File: config.mk
export PLATFORM = asap7
export DESIGN_NAME = lfsr_bit_receiver_flat
export DESIGN_NICKNAME = d
export VERILOG_FILES = /design/src/rtl/lfsr_bit_receiver_if.sv /design/src/rtl/lfsr_bit_receiver.sv /design/src/flat_wrapper.sv
export SDC_FILE = /design/constraint.sdc
export NUM_CORES = 1
export LEC_CHECK = 0
export BUFFER_PORTS_ARGS = -buffer_cell BUFx2_ASAP7_75t_R
export CAP_MARGIN = 20
export CORE_UTILIZATION = 26
export CORNER = WC
export CTS_CLUSTER_DIAMETER = 20
export DETAILED_ROUTE_END_ITERATION = 10
export PLACE_DENSITY_LB_ADDON = 0.15
export SETUP_SLACK_MARGIN = 10.0
export SYNTH_ARGS = -nofsm -noshare
export SYNTH_HDL_FRONTEND = slang
export SYNTH_SLANG_ARGS = --single-unit
export TNS_END_PERCENT = 1
File: constraint.sdc
# times in ps, capacitances in fF
create_clock -name clk -period 400 [get_ports clk]
set_input_delay 0 -clock clk [delete_from_list [all_inputs] [get_ports clk]]
set_output_delay 0 -clock clk [all_outputs]
set_load 2 [all_outputs]
File: src/rtl/lfsr_bit_receiver_if.sv
// Handshake/bus bundle for lfsr_bit_receiver.
//   master : line/key/ready driver side (drives enable, xored_in, data_in, data_in1, out_ready)
//   slave  : receiver side (drives user_out, data_byte, byte_valid, locked, overflow)
// Signals:
//   enable     bit strobe, one serial bit consumed per enabled clock edge
//   xored_in   scrambled serial bit from the line
//   data_in    first key pattern, indexed LSB-first by the key counter
//   data_in1   second key pattern, indexed LSB-first by the key counter
//   out_ready  downstream accepts data_byte while byte_valid is high
//   user_out   registered descrambled bit
//   data_byte  assembled byte, first received bit in bit 0
//   byte_valid data_byte holds an unaccepted byte
//   locked     receiver is frame-aligned
//   overflow   sticky: a completed byte was dropped
interface lfsr_bit_receiver_if;
  logic       enable;
  logic       xored_in;
  logic [7:0] data_in;
  logic [7:0] data_in1;
  logic       out_ready;
  logic       user_out;
  logic [7:0] data_byte;
  logic       byte_valid;
  logic       locked;
  logic       overflow;

  modport master (
    output enable, xored_in, data_in, data_in1, out_ready,
    input  user_out, data_byte, byte_valid, locked, overflow
  );

  modport slave (
    input  enable, xored_in, data_in, data_in1, out_ready,
    output user_out, data_byte, byte_valid, locked, overflow
  );
endinterface

File: src/rtl/lfsr_bit_receiver.sv
// Serial descrambling receiver. Each enabled bit is XORed with two key patterns indexed by a
// free-running 3-bit key counter, then assembled LSB-first into bytes handed off through a
// valid/ready output with a sticky overflow flag for dropped bytes.
// Ports:
//   clk    single clock, rising edge
//   reset  asynchronous active-low reset
//   bus    lfsr_bit_receiver_if.slave (see interface file for signal list)
// Parameter:
//   SYNC_WORD  frame-alignment byte matched in the descrambled stream
// Build option:
//   RX_SYNC_EN  when defined, the receiver starts in HUNT and searches the descrambled stream
//               for SYNC_WORD before assembling bytes. When undefined, there is no hunt logic,
//               the receiver is always in LOCK and locked is tied high.
module lfsr_bit_receiver #(
  parameter logic [7:0] SYNC_WORD = 8'hA5
) (
  input logic                clk,
  input logic                reset,
  lfsr_bit_receiver_if.slave bus
);

  typedef enum logic {StHunt, StLock} state_e;

  logic [2:0] kc;
  logic [2:0] bc;
  logic [6:0] asm_bits;   // first seven bits of the byte in flight, newest at bit 6
  logic       user_out;
  logic [7:0] data_byte;
  logic       byte_valid;
  logic       overflow;
  logic       d;
  logic       accept;
  logic [7:0] done_byte;
  state_e     state;

  assign d         = bus.xored_in ^ bus.data_in[kc] ^ bus.data_in1[kc];
  assign accept    = byte_valid & bus.out_ready;
  // When bc is 7 the shift register holds bits 0..6 in order, d supplies bit 7.
  assign done_byte = {d, asm_bits};

`ifdef RX_SYNC_EN
  logic [7:0] window;
  logic [7:0] window_next;
  assign window_next = {d, window[7:1]};
`else
  assign state = StLock;
`endif

  always_ff @(posedge clk or negedge reset) begin
    if (!reset) begin
      kc         <= 3'd0;
      bc         <= 3'd0;
      asm_bits   <= 7'd0;
      user_out   <= 1'b0;
      data_byte  <= 8'd0;
      byte_valid <= 1'b0;
      overflow   <= 1'b0;
`ifdef RX_SYNC_EN
      state      <= StHunt;
      window     <= 8'd0;
`endif
    end else begin
      // Acceptance does not depend on enable; a completion below may re-set byte_valid.
      if (accept) begin
        byte_valid <= 1'b0;
      end
      if (bus.enable) begin
        kc       <= kc + 3'd1;
        user_out <= d;
        if (state == StLock) begin
          bc       <= bc + 3'd1;
          asm_bits <= {d, asm_bits[6:1]};
          if (bc == 3'd7) begin
            if (!byte_valid || bus.out_ready) begin
              data_byte  <= done_byte;
              byte_valid <= 1'b1;
            end else begin
              overflow <= 1'b1;
            end
          end
        end
`ifdef RX_SYNC_EN
        else begin
          window <= window_next;
          if (window_next == SYNC_WORD) begin
            state <= StLock;
            bc    <= 3'd0;
          end
        end
`endif
      end
    end
  end

  assign bus.user_out   = user_out;
  assign bus.data_byte  = data_byte;
  assign bus.byte_valid = byte_valid;
  assign bus.overflow   = overflow;
  assign bus.locked     = (state == StLock);

endmodule

File: src/flat_wrapper.sv
// flat-port wrapper written by rule: the top's interface ports become plain ports
module lfsr_bit_receiver_flat 
#(
  parameter logic [7:0] SYNC_WORD = 8'hA5
)
  (clk, reset, bus_enable, bus_xored_in, bus_data_in, bus_data_in1, bus_out_ready, bus_user_out, bus_data_byte, bus_byte_valid, bus_locked, bus_overflow);
  lfsr_bit_receiver_if bus_i ();
  input logic clk;
  input logic reset;
  input wire logic [$bits(bus_i.enable)-1:0] bus_enable;
  input wire logic [$bits(bus_i.xored_in)-1:0] bus_xored_in;
  input wire logic [$bits(bus_i.data_in)-1:0] bus_data_in;
  input wire logic [$bits(bus_i.data_in1)-1:0] bus_data_in1;
  input wire logic [$bits(bus_i.out_ready)-1:0] bus_out_ready;
  output wire logic [$bits(bus_i.user_out)-1:0] bus_user_out;
  output wire logic [$bits(bus_i.data_byte)-1:0] bus_data_byte;
  output wire logic [$bits(bus_i.byte_valid)-1:0] bus_byte_valid;
  output wire logic [$bits(bus_i.locked)-1:0] bus_locked;
  output wire logic [$bits(bus_i.overflow)-1:0] bus_overflow;
  assign bus_i.enable = bus_enable;
  assign bus_i.xored_in = bus_xored_in;
  assign bus_i.data_in = bus_data_in;
  assign bus_i.data_in1 = bus_data_in1;
  assign bus_i.out_ready = bus_out_ready;
  assign bus_user_out = bus_i.user_out;
  assign bus_data_byte = bus_i.data_byte;
  assign bus_byte_valid = bus_i.byte_valid;
  assign bus_locked = bus_i.locked;
  assign bus_overflow = bus_i.overflow;
  lfsr_bit_receiver #(.SYNC_WORD(SYNC_WORD)) u_core (.clk(clk), .reset(reset), .bus(bus_i));
endmodule
==> impl_metrics.json, run 1 <==
{
  "p_leak_nw": 212,
  "gr-total-overflow": 0,
  "final_nets": 216,
  "core_area_sq_um": 67.8,
  "drt_iter0_drc": 8,
  "die_h_um": 10.4,
  "layout_commonest_cell": "BUFx2",
  "synth-seq-area-share_pct": 47.3,
  "rsz0062_at_grt": "no",
  "htree_levels": 1,
  "dp_slack_ps": 12.7,
  "max_slew.worst_pin.slew_ps": 158,
  "gp_congestion": 0.516,
  "grt_usage_pct": 4.11,
  "syn_avg_cell_area_sq_um": 0.143,
  "synthesis.area_sq_um": 18.4,
  "cts_buffer_depth": 2,
  "switching_share_pct": 36.4,
  "via_per_inst": 4.91,
  "yosys-top-cells-area": "DFFASRHQNx1 47%, NAND2x1 8.1%, OA21x2 7.7%",
  "routed_wl_um": 344,
  "m4_length_um": 31,
  "grt_max_degree": 24,
  "diodes": 0,
  "p_comb_share_pct": 52.7,
  "p_sw_mw": 0.0959,
  "cap_violations": 0,
  "worstSetupPathType": "register to register",
  "numCtsBuffers": 3,
  "row_count": 30,
  "cts_num_sinks": 23,
  "hold_viol_final": 0,
  "period_needed_ps": 374,
  "setup_slack_ps": 25.9,
  "area_growth_pct": 30.3,
  "drtAntennaViolNets": 0,
  "clk_latency_ps": 71,
  "routed-wl-m3_um": 163,
  "fin_crit_sh_pct": 93.5,
  "power_frac_seq_pct": 38.3,
  "cts_tree": "built",
  "synth_top_area_share_pct": 47.3,
  "fin_setup_tns_ps": 0,
  "grt_pass1_wl_um": 577,
  "post-route-drc-count": 0,
  "finalClockSkew_ps": 7.14,
  "worstPathMaxFanout": 12,
  "start_util_pct": 27.2,
  "critPathCaptureType": "register",
  "required_ps": 444,
  "layout-drive-gt1-share_pct": 41.8,
  "hpwl_um": 267,
  "cts_resized": 0,
  "relSlewSlack_pct": 50.7,
  "yosys_warnings": 1,
  "max_freq_ghz": 2.67,
  "wl_per_cell_um": 1.35,
  "slew_viol_final": 0,
  "clockRootBuffer": "BUFx2",
  "worstHoldPathType": "input pin to register",
  "netlist_instances": 129,
  "pin_count": 33,
  "dp.cells": 241,
  "die_w_um": 10.4,
  "outcome": "complete, no violations",
  "clkPwrFrac_pct": 9.0,
  "cp.arrival_ps": 418,
  "grt_pass1_vias": 1231,
  "die_area_sq_um": 109,
  "synth_top_area_cell": "DFFASRHQNx1",
  "io_buffers": 31,
  "p_int_mw": 0.168,
  "layout_common_cells": "47 x BUFx2, 24 x TIEHIx1, 23 x DFFASRHQNx1",
  "drt-m2-wl_um": 140,
  "synth_cell_types": 24,
  "via_count": 1248,
  "clk_pin_slew_ps": 61,
  "startpoint_type": "register",
  "ir_drop_uv": 1730,
  "instances_no_fill": 254,
  "first_pass_iters": 2,
  "setup-violations-final": 0,
  "p_per_area_nw_per_um2": 11000,
  "yosys_register_bits": 23
}
cell usage after synthesis:
| cell | instances |
|---|---|
| OAI21x1 | 4 |
| XNOR2x2 | 3 |
| OA211x2 | 3 |
| OR2x2 | 2 |
| AND4x1 | 2 |
| AO21x1 | 6 |
| BUFx6f | 3 |
| NOR2x1 | 3 |
| OAI22x1 | 2 |
| BUFx2 | 1 |
| OR2x4 | 1 |
| BUFx4f | 2 |
| OA21x2 | 14 |
| NAND2x1 | 17 |
| NOR2x2 | 1 |
| AOI221x1 | 2 |
| OR3x1 | 10 |
| BUFx3 | 1 |
| DFFASRHQNx1 | 23 |
| INVx3 | 1 |
| TIEHIx1 | 1 |
| INVx1 | 20 |
| XOR2x2 | 1 |
| AND2x2 | 6 |
registers in the layout, indices dropped and copies added, names as in the netlist:
signal,count
u_core.asm_bits,6
u_core.bc,3
u_core.bus.byte_valid,1
u_core.bus.data_byte,8
u_core.bus.overflow,1
u_core.bus.user_out,1
u_core.kc,3
repair_timing:
item | in CTS | in global routing
hold endpoints to repair | 27 | 0
endpoints found under the setup margin | 2 | 0
setup buffers | 1 | 0
hold buffers | 8 | 0
worst paths after layout:
path,startpoint,slack [ps],endpoint,depth (start not counted)
setup / recovery,u_core.kc[1],26,u_core.bus.data_byte[7],7
hold / removal,bus_enable,3,u_core.asm_bits[0],4
setup reg to reg,u_core.kc[1],26,u_core.bus.data_byte[7],7
hold reg to reg,u_core.bus.overflow,81,u_core.bus.overflow,1
max in group asynchronous,reset,346,u_core.kc[2],4
min in group asynchronous,reset,8,u_core.bus.data_byte[0],4
power groups by stage:
stage	registers [mW]	clock network, mW	logic, mW
2_1_floorplan	0.103	0	0.113
5_1_grt	0.102	0.0258	0.147
3_3_place_gp	0.105	0	0.132
4_1_cts	0.101	0.0247	0.141
6_report	0.101	0.0239	0.139
3_5_place_dp	0.105	0	0.133
metrics by stage:
stage	utilization (%)	instance area (sq um)	hold slack (ps)	power, mW
floorplan	-	19.4	-28.2	0.216
global placement	33.9	23.0	22.6	0.237
detailed placement	33.9	23.0	23.8	0.238
CTS	35.4	24.0	1.17	0.266
global route	35.4	24.0	2.32	0.275
finish	35.4	24.0	2.52	0.264
cell type report:
cell class,count,area (sq um)
Fill cell,366,43.8
Sequential cell,23,8.72
Multi-Input combinational cell,77,7.90
Timing Repair Buffer,45,3.37
Tap cell,60,1.75
Tie cell,24,1.05
Inverter,21,0.948
Clock buffer,4,0.292
critical path: stages (launching register included):
cell	delay, ps
DFFASRHQNx1	92
BUFx3	47
NAND2x1	18
OA211x2	53
OR3x1	45
OA21x2	35
AND4x1	33
AOI221x1	21
cell families (layout without fill, tap and decap cells):
logic type	count (synthesis)	count (layout)	synth area share, %
flip-flops	23	23	47.3
buffers and inverters	28	70	9.64
AND/OR/NAND/NOR	42	42	20.6
XOR/XNOR	4	4	3.48
other	1	24	0.237
AO/OA/AOI/OAI	31	31	18.8
per-layer routing:
metal | share of wire [%] | global-route usage [%] | vias to the layer above
M7 | 0 | 0 | -
M3 | 47 | 7.98 | 58
M1 | - | - | 517
M6 | 0 | 0 | 0
M2 | 41 | 8.71 | 665
M4 | 9.0 | 1.85 | 8
M5 | 2.6 | 1.58 | 0
Note: power is estimated with default switching activity, not from simulation.
==> run 2: changes to the inputs <==
- HOLD_SLACK_MARGIN: default -> 3.0
- clock period: 400 -> 380 ps (I/O delays scaled with it)
==> impl_metrics.json, run 2 (synthesis gave the netlist of run 1 again) <==
{
  "outcome": "complete, no violations",
  "power_mw": 0.282,
  "die_w_um": 10.4,
  "io_buffers": 31,
  "via_per_inst": 4.90,
  "post-route-drc-count": 0,
  "p_comb_share_pct": 53.4,
  "worstHoldPathType": "input pin to register",
  "crit_chain": "BUFx6f, NAND2x1, OA211x2, OR3x1, OA21x2, AND4x1, AOI221x1",
  "cap_violations": 0,
  "startpoint_type": "register",
  "layout-drive-gt1-share_pct": 42.6,
  "period_needed_ps": 367,
  "critPathCaptureType": "register",
  "grt_usage_pct": 3.94,
  "postLayoutCellArea_sq_um": 24.3,
  "die_h_um": 10.4,
  "p_leak_nw": 217,
  "min_to": "u_core.asm_bits[4]",
  "gr-total-overflow": 0,
  "cp.arrival_ps": 410,
  "reg2regPathDepth": 7,
  "row_count": 30,
  "layout_commonest_cell": "BUFx2",
  "hold_slack_ps": 6.32,
  "worstSetupPathType": "register to register",
  "reg.largest.list": "u_core.bus.data_byte: 8 flops, u_core.asm_bits: 6 flops",
  "holdPathStages": 4,
  "clk_latency_ps": 71,
  "max_freq_ghz": 2.72,
  "hold_viol_final": 0,
  "clkPwrFrac_pct": 8.8,
  "max_slew.worst_pin.slew_ps": 153,
  "final_nets": 219,
  "fin_setup_tns_ps": 0,
  "die_area_sq_um": 109,
  "grt_pass1_wl_um": 563,
  "r2r-end": "u_core.bus.data_byte[7]",
  "p_int_mw": 0.181,
  "worstPathMaxFanout": 12,
  "rsz0062_at_grt": "yes",
  "largest_register": "u_core.bus.data_byte",
  "instances_no_fill": 257,
  "wl_per_cell_um": 1.30,
  "ff2ff_setup_slack_ps": 13,
  "m2_usage_pct": 8.71,
  "cts_num_sinks": 23,
  "drtAntennaViolNets": 0,
  "slew_viol_final": 0,
  "numCtsBuffers": 3,
  "layout_common_cells": "49 x BUFx2, 24 x TIEHIx1, 23 x DFFASRHQNx1",
  "area_growth_pct": 31.9,
  "m3_usage_pct": 7.33,
  "power_frac_seq_pct": 37.8,
  "start_util_pct": 27.2,
  "p_sw_mw": 0.101,
  "grt_max_degree": 24,
  "required_ps": 423,
  "finalClockSkew_ps": 6.68,
  "hpwl_um": 268,
  "first_pass_iters": 2,
  "ir_drop_uv": 2180,
  "clockRootBuffer": "BUFx2",
  "cts_buffer_depth": 2,
  "fin_crit_sh_pct": 96.7,
  "core_area_sq_um": 67.8,
  "largest_reg_flops": 8,
  "fillers": 363,
  "place_area_sq_um": 23.1,
  "cts_tree": "built",
  "pin_count": 33,
  "dp.cells": 242,
  "via_count": 1259,
  "p_per_area_nw_per_um2": 11600,
  "routed_wl_um": 335,
  "clk_pin_slew_ps": 59,
  "use_m4_pct": 1.55,
  "cp_slowest_cell": "DFFASRHQNx1",
  "diodes": 0,
  "drt_iter0_drc": 22,
  "relSlewSlack_pct": 52.1,
  "htree_levels": 1,
  "timing.rr.start": "u_core.kc[1]",
  "critPathMaxStageDelay_ps": 98,
  "grt_pass1_vias": 1236,
  "switching_share_pct": 35.8,
  "busiest_layer": "M2",
  "setup-violations-final": 0,
  "hold_start": "bus_enable",
  "gp_congestion": 0.518
}
==> run 2: repair_timing <==
item	CTS	global route
hold buffers	8	0
setup buffers	1	2
setup endpoints to repair	2	2
endpoints found under the hold margin	27	0
gates resized for setup	0	1
==> run 2: worst max path at each step <==
stage | startpoint | end | slack [ps] | cells past startpoint
after floorplan | u_core.kc[1] | u_core.bus.data_byte[7] | 11 | 7
after global placement | u_core.kc[0] | u_core.bus.user_out | -2 | 6
after detailed placement | u_core.kc[0] | u_core.bus.data_byte[7] | -10 | 6
after CTS | u_core.kc[0] | u_core.bus.user_out | 11 | 7
after global routing | u_core.kc[1] | u_core.bus.data_byte[7] | 4 | 7
final | u_core.kc[1] | u_core.bus.data_byte[7] | 13 | 7
==> run 2: layout make-up <==
cell class / instances / area, sq um / share of cell area, %
Clock buffer: 4 / 0.292 / 1.20
Tap cell: 60 / 1.75 / 7.19
Multi-Input combinational cell: 77 / 7.90 / 32.5
Timing Repair Buffer: 48 / 3.66 / 15.0
Sequential cell: 23 / 8.72 / 35.8
Inverter: 21 / 0.962 / 3.95
Tie cell: 24 / 1.05 / 4.31
==> run 2: layer usage <==
metal	wire length, um	vias to the layer above
M1	-	523
M2	143	680
M3	155	46
M4	25	10
M5	11	0
M6	0	0
M7	0	-
==> run 2: critical path: cells and delay by family, from the launching register on <==
| kind | cells | cell delay [ps] |
|---|---|---|
| AO/OA/AOI/OAI | 3 | 107 |
| flip-flops | 1 | 98 |
| buffers and inverters | 1 | 38 |
| AND/OR/NAND/NOR | 3 | 94 |
==> run 2: power groups by stage <==
stage / Clock [mW] / Combinational [mW] / Sequential, mW
floorplan: 0 / 0.119 / 0.109
global placement: 0 / 0.141 / 0.111
detailed placement: 0 / 0.142 / 0.111
CTS: 0.0255 / 0.150 / 0.107
global route: 0.0262 / 0.160 / 0.108
finish: 0.0247 / 0.151 / 0.107
==> run 2: per-stage QoR <==
stage                     worst slack, ps  util, %
final                                12.7     35.9
after global placement              -2.03     34.1
after CTS                            10.9     35.6
after floorplan                      11.2        -
after detailed placement            -10.4     34.1
after global routing                 4.47     35.9
==> run 3: changes to the inputs <==
- CAP_MARGIN: 20 -> 40
- clock period: 380 -> 402 ps (I/O delays scaled with it)
==> impl_metrics.json, run 3 (synthesis gave the netlist of run 1 again) <==
{
  "outcome": "complete, no violations",
  "drtAntennaViolNets": 0,
  "m2_usage_pct": 9.08,
  "busiest_layer": "M2",
  "critPathCaptureType": "register",
  "worstSetupPathType": "register to register",
  "crit_chain": "BUFx6f, INVx3, OA211x2, OR3x1, OA21x2, AND4x1, AOI221x1",
  "cts_buffer_depth": 2,
  "required_ps": 444,
  "hpwl_um": 267,
  "crit_start": "u_core.kc[0]",
  "ff2ff_setup_slack_ps": 30,
  "die_h_um": 10.4,
  "clockRootBuffer": "BUFx2",
  "power_mw": 0.263,
  "gr-total-overflow": 0,
  "cts_resized": 0,
  "grt_usage_pct": 4.12,
  "layout_commonest_cell": "BUFx2",
  "relSlewSlack_pct": 50.4,
  "cp.arrival_ps": 413,
  "gp_congestion": 0.516,
  "grt_pass1_vias": 1251,
  "area_growth_pct": 31.1,
  "htree_levels": 1,
  "critPathMaxStageDelay_ps": 99,
  "grt_max_degree": 24,
  "crit_family": "compound AO/OA/AOI/OAI gates",
  "die_w_um": 10.4,
  "m4_length_um": 25,
  "path_buf_inv": 2,
  "worstHoldPathType": "input pin to async pin",
  "setup-violations-final": 0,
  "routed_wl_um": 345,
  "max_slew.worst_pin.slew_ps": 159,
  "drt_iter0_drc": 2,
  "layout_common_cells": "49 x BUFx2, 24 x TIEHIx1, 23 x DFFASRHQNx1",
  "slew_viol_final": 0,
  "hold_viol_final": 0,
  "final_util_pct": 35.7,
  "cap_violations": 0,
  "grt_pass1_wl_um": 584,
  "clk_latency_ps": 72,
  "p_leak_nw": 213,
  "timing.rr.start": "u_core.kc[0]",
  "pin_count": 33,
  "final_nets": 218,
  "reg.largest.list": "u_core.bus.data_byte: 8 flops, u_core.asm_bits: 6 flops",
  "dp_slack_ps": 13.8,
  "first_pass_iters": 2,
  "hold_slack_ps": 7.83,
  "startpoint_type": "register",
  "cts_tree": "built",
  "numCtsBuffers": 3,
  "fin_crit_sh_pct": 92.4,
  "start_util_pct": 27.2,
  "via_count": 1241,
  "wl_per_cell_um": 1.35,
  "p_per_area_nw_per_um2": 10900,
  "finalClockSkew_ps": 7.93,
  "diodes": 0,
  "period_needed_ps": 372,
  "clk_pin_slew_ps": 63,
  "cp-endpoint": "u_core.bus.user_out",
  "drt-m2-wl_um": 145,
  "reg2regPathDepth": 7,
  "max_freq_ghz": 2.69,
  "core_area_sq_um": 67.8,
  "rsz0062_at_grt": "no",
  "post-route-drc-count": 0,
  "use_m4_pct": 1.52,
  "cp_slowest_cell": "DFFASRHQNx1",
  "routed-wl-m3_um": 164,
  "cp.depth": 7,
  "row_count": 30,
  "ir_drop_uv": 1620,
  "worstPathMaxFanout": 8,
  "r2r-end": "u_core.bus.user_out",
  "m3_usage_pct": 7.98,
  "setup_slack_ps": 30.4,
  "cts_num_sinks": 23,
  "layout-drive-gt1-share_pct": 42.3,
  "die_area_sq_um": 109,
  "largest_reg_flops": 8,
  "fin_setup_tns_ps": 0,
  "via_per_inst": 4.85,
  "largest_register": "u_core.bus.data_byte",
  "io_buffers": 31
}
run 3: worst min-delay path by stage:
stage             startpoint                      end  slack, ps  cells after the start
2_1_floorplan          reset       u_core.asm_bits[0]        -28                      0
3_3_place_gp   bus_out_ready    u_core.bus.byte_valid         23                      2
3_5_place_dp   bus_out_ready    u_core.bus.byte_valid         24                      2
4_1_cts                reset  u_core.bus.data_byte[0]         10                      4
5_1_grt                reset  u_core.bus.data_byte[0]         13                      4
6_report               reset  u_core.bus.data_byte[0]          8                      4
run 3: layout make-up:
class                      count  area [sq um]
clock buffer                   4         0.292
inverter                      21         0.948
tap                           60          1.75
sequential                    23          8.72
tie                           24          1.05
fill                         365          43.6
timing repair buffer          47          3.51
multi-input combinational     77          7.90
run 3: routing by layer:
metal | part of all wire, % | up-vias
M3 | 48 | 45
M5 | 2.9 | 0
M4 | 7.2 | 8
M2 | 42 | 667
M6 | 0 | 0
M7 | 0 | -
M1 | - | 521
run 3: power by group:
part,internal (mW),total (mW),switching [mW]
Sequential,0.0869,0.100,0.0134
Clock,0.00792,0.0239,0.0160
Combinational,0.0722,0.138,0.0661
run 3: through the flow:
| step | cells | area (sq um) |
|---|---|---|
| 2_1_floorplan | 152 | 19.4 |
| 3_3_place_gp | 241 | 23.0 |
| 3_5_place_dp | 241 | 23.0 |
| 4_1_cts | 256 | 24.2 |
| 5_1_grt | 256 | 24.2 |
| 6_report | 256 | 24.2 |
run 3: worst min-delay path, delay by kind of cell:
family	cells	cell delay, ps
buffers and inverters	4	141
run 3: repair_timing:
item	CTS	global route
setup buffers	1	0
setup endpoints to repair	1	0
hold endpoints to repair	28	0
hold buffers	10	0
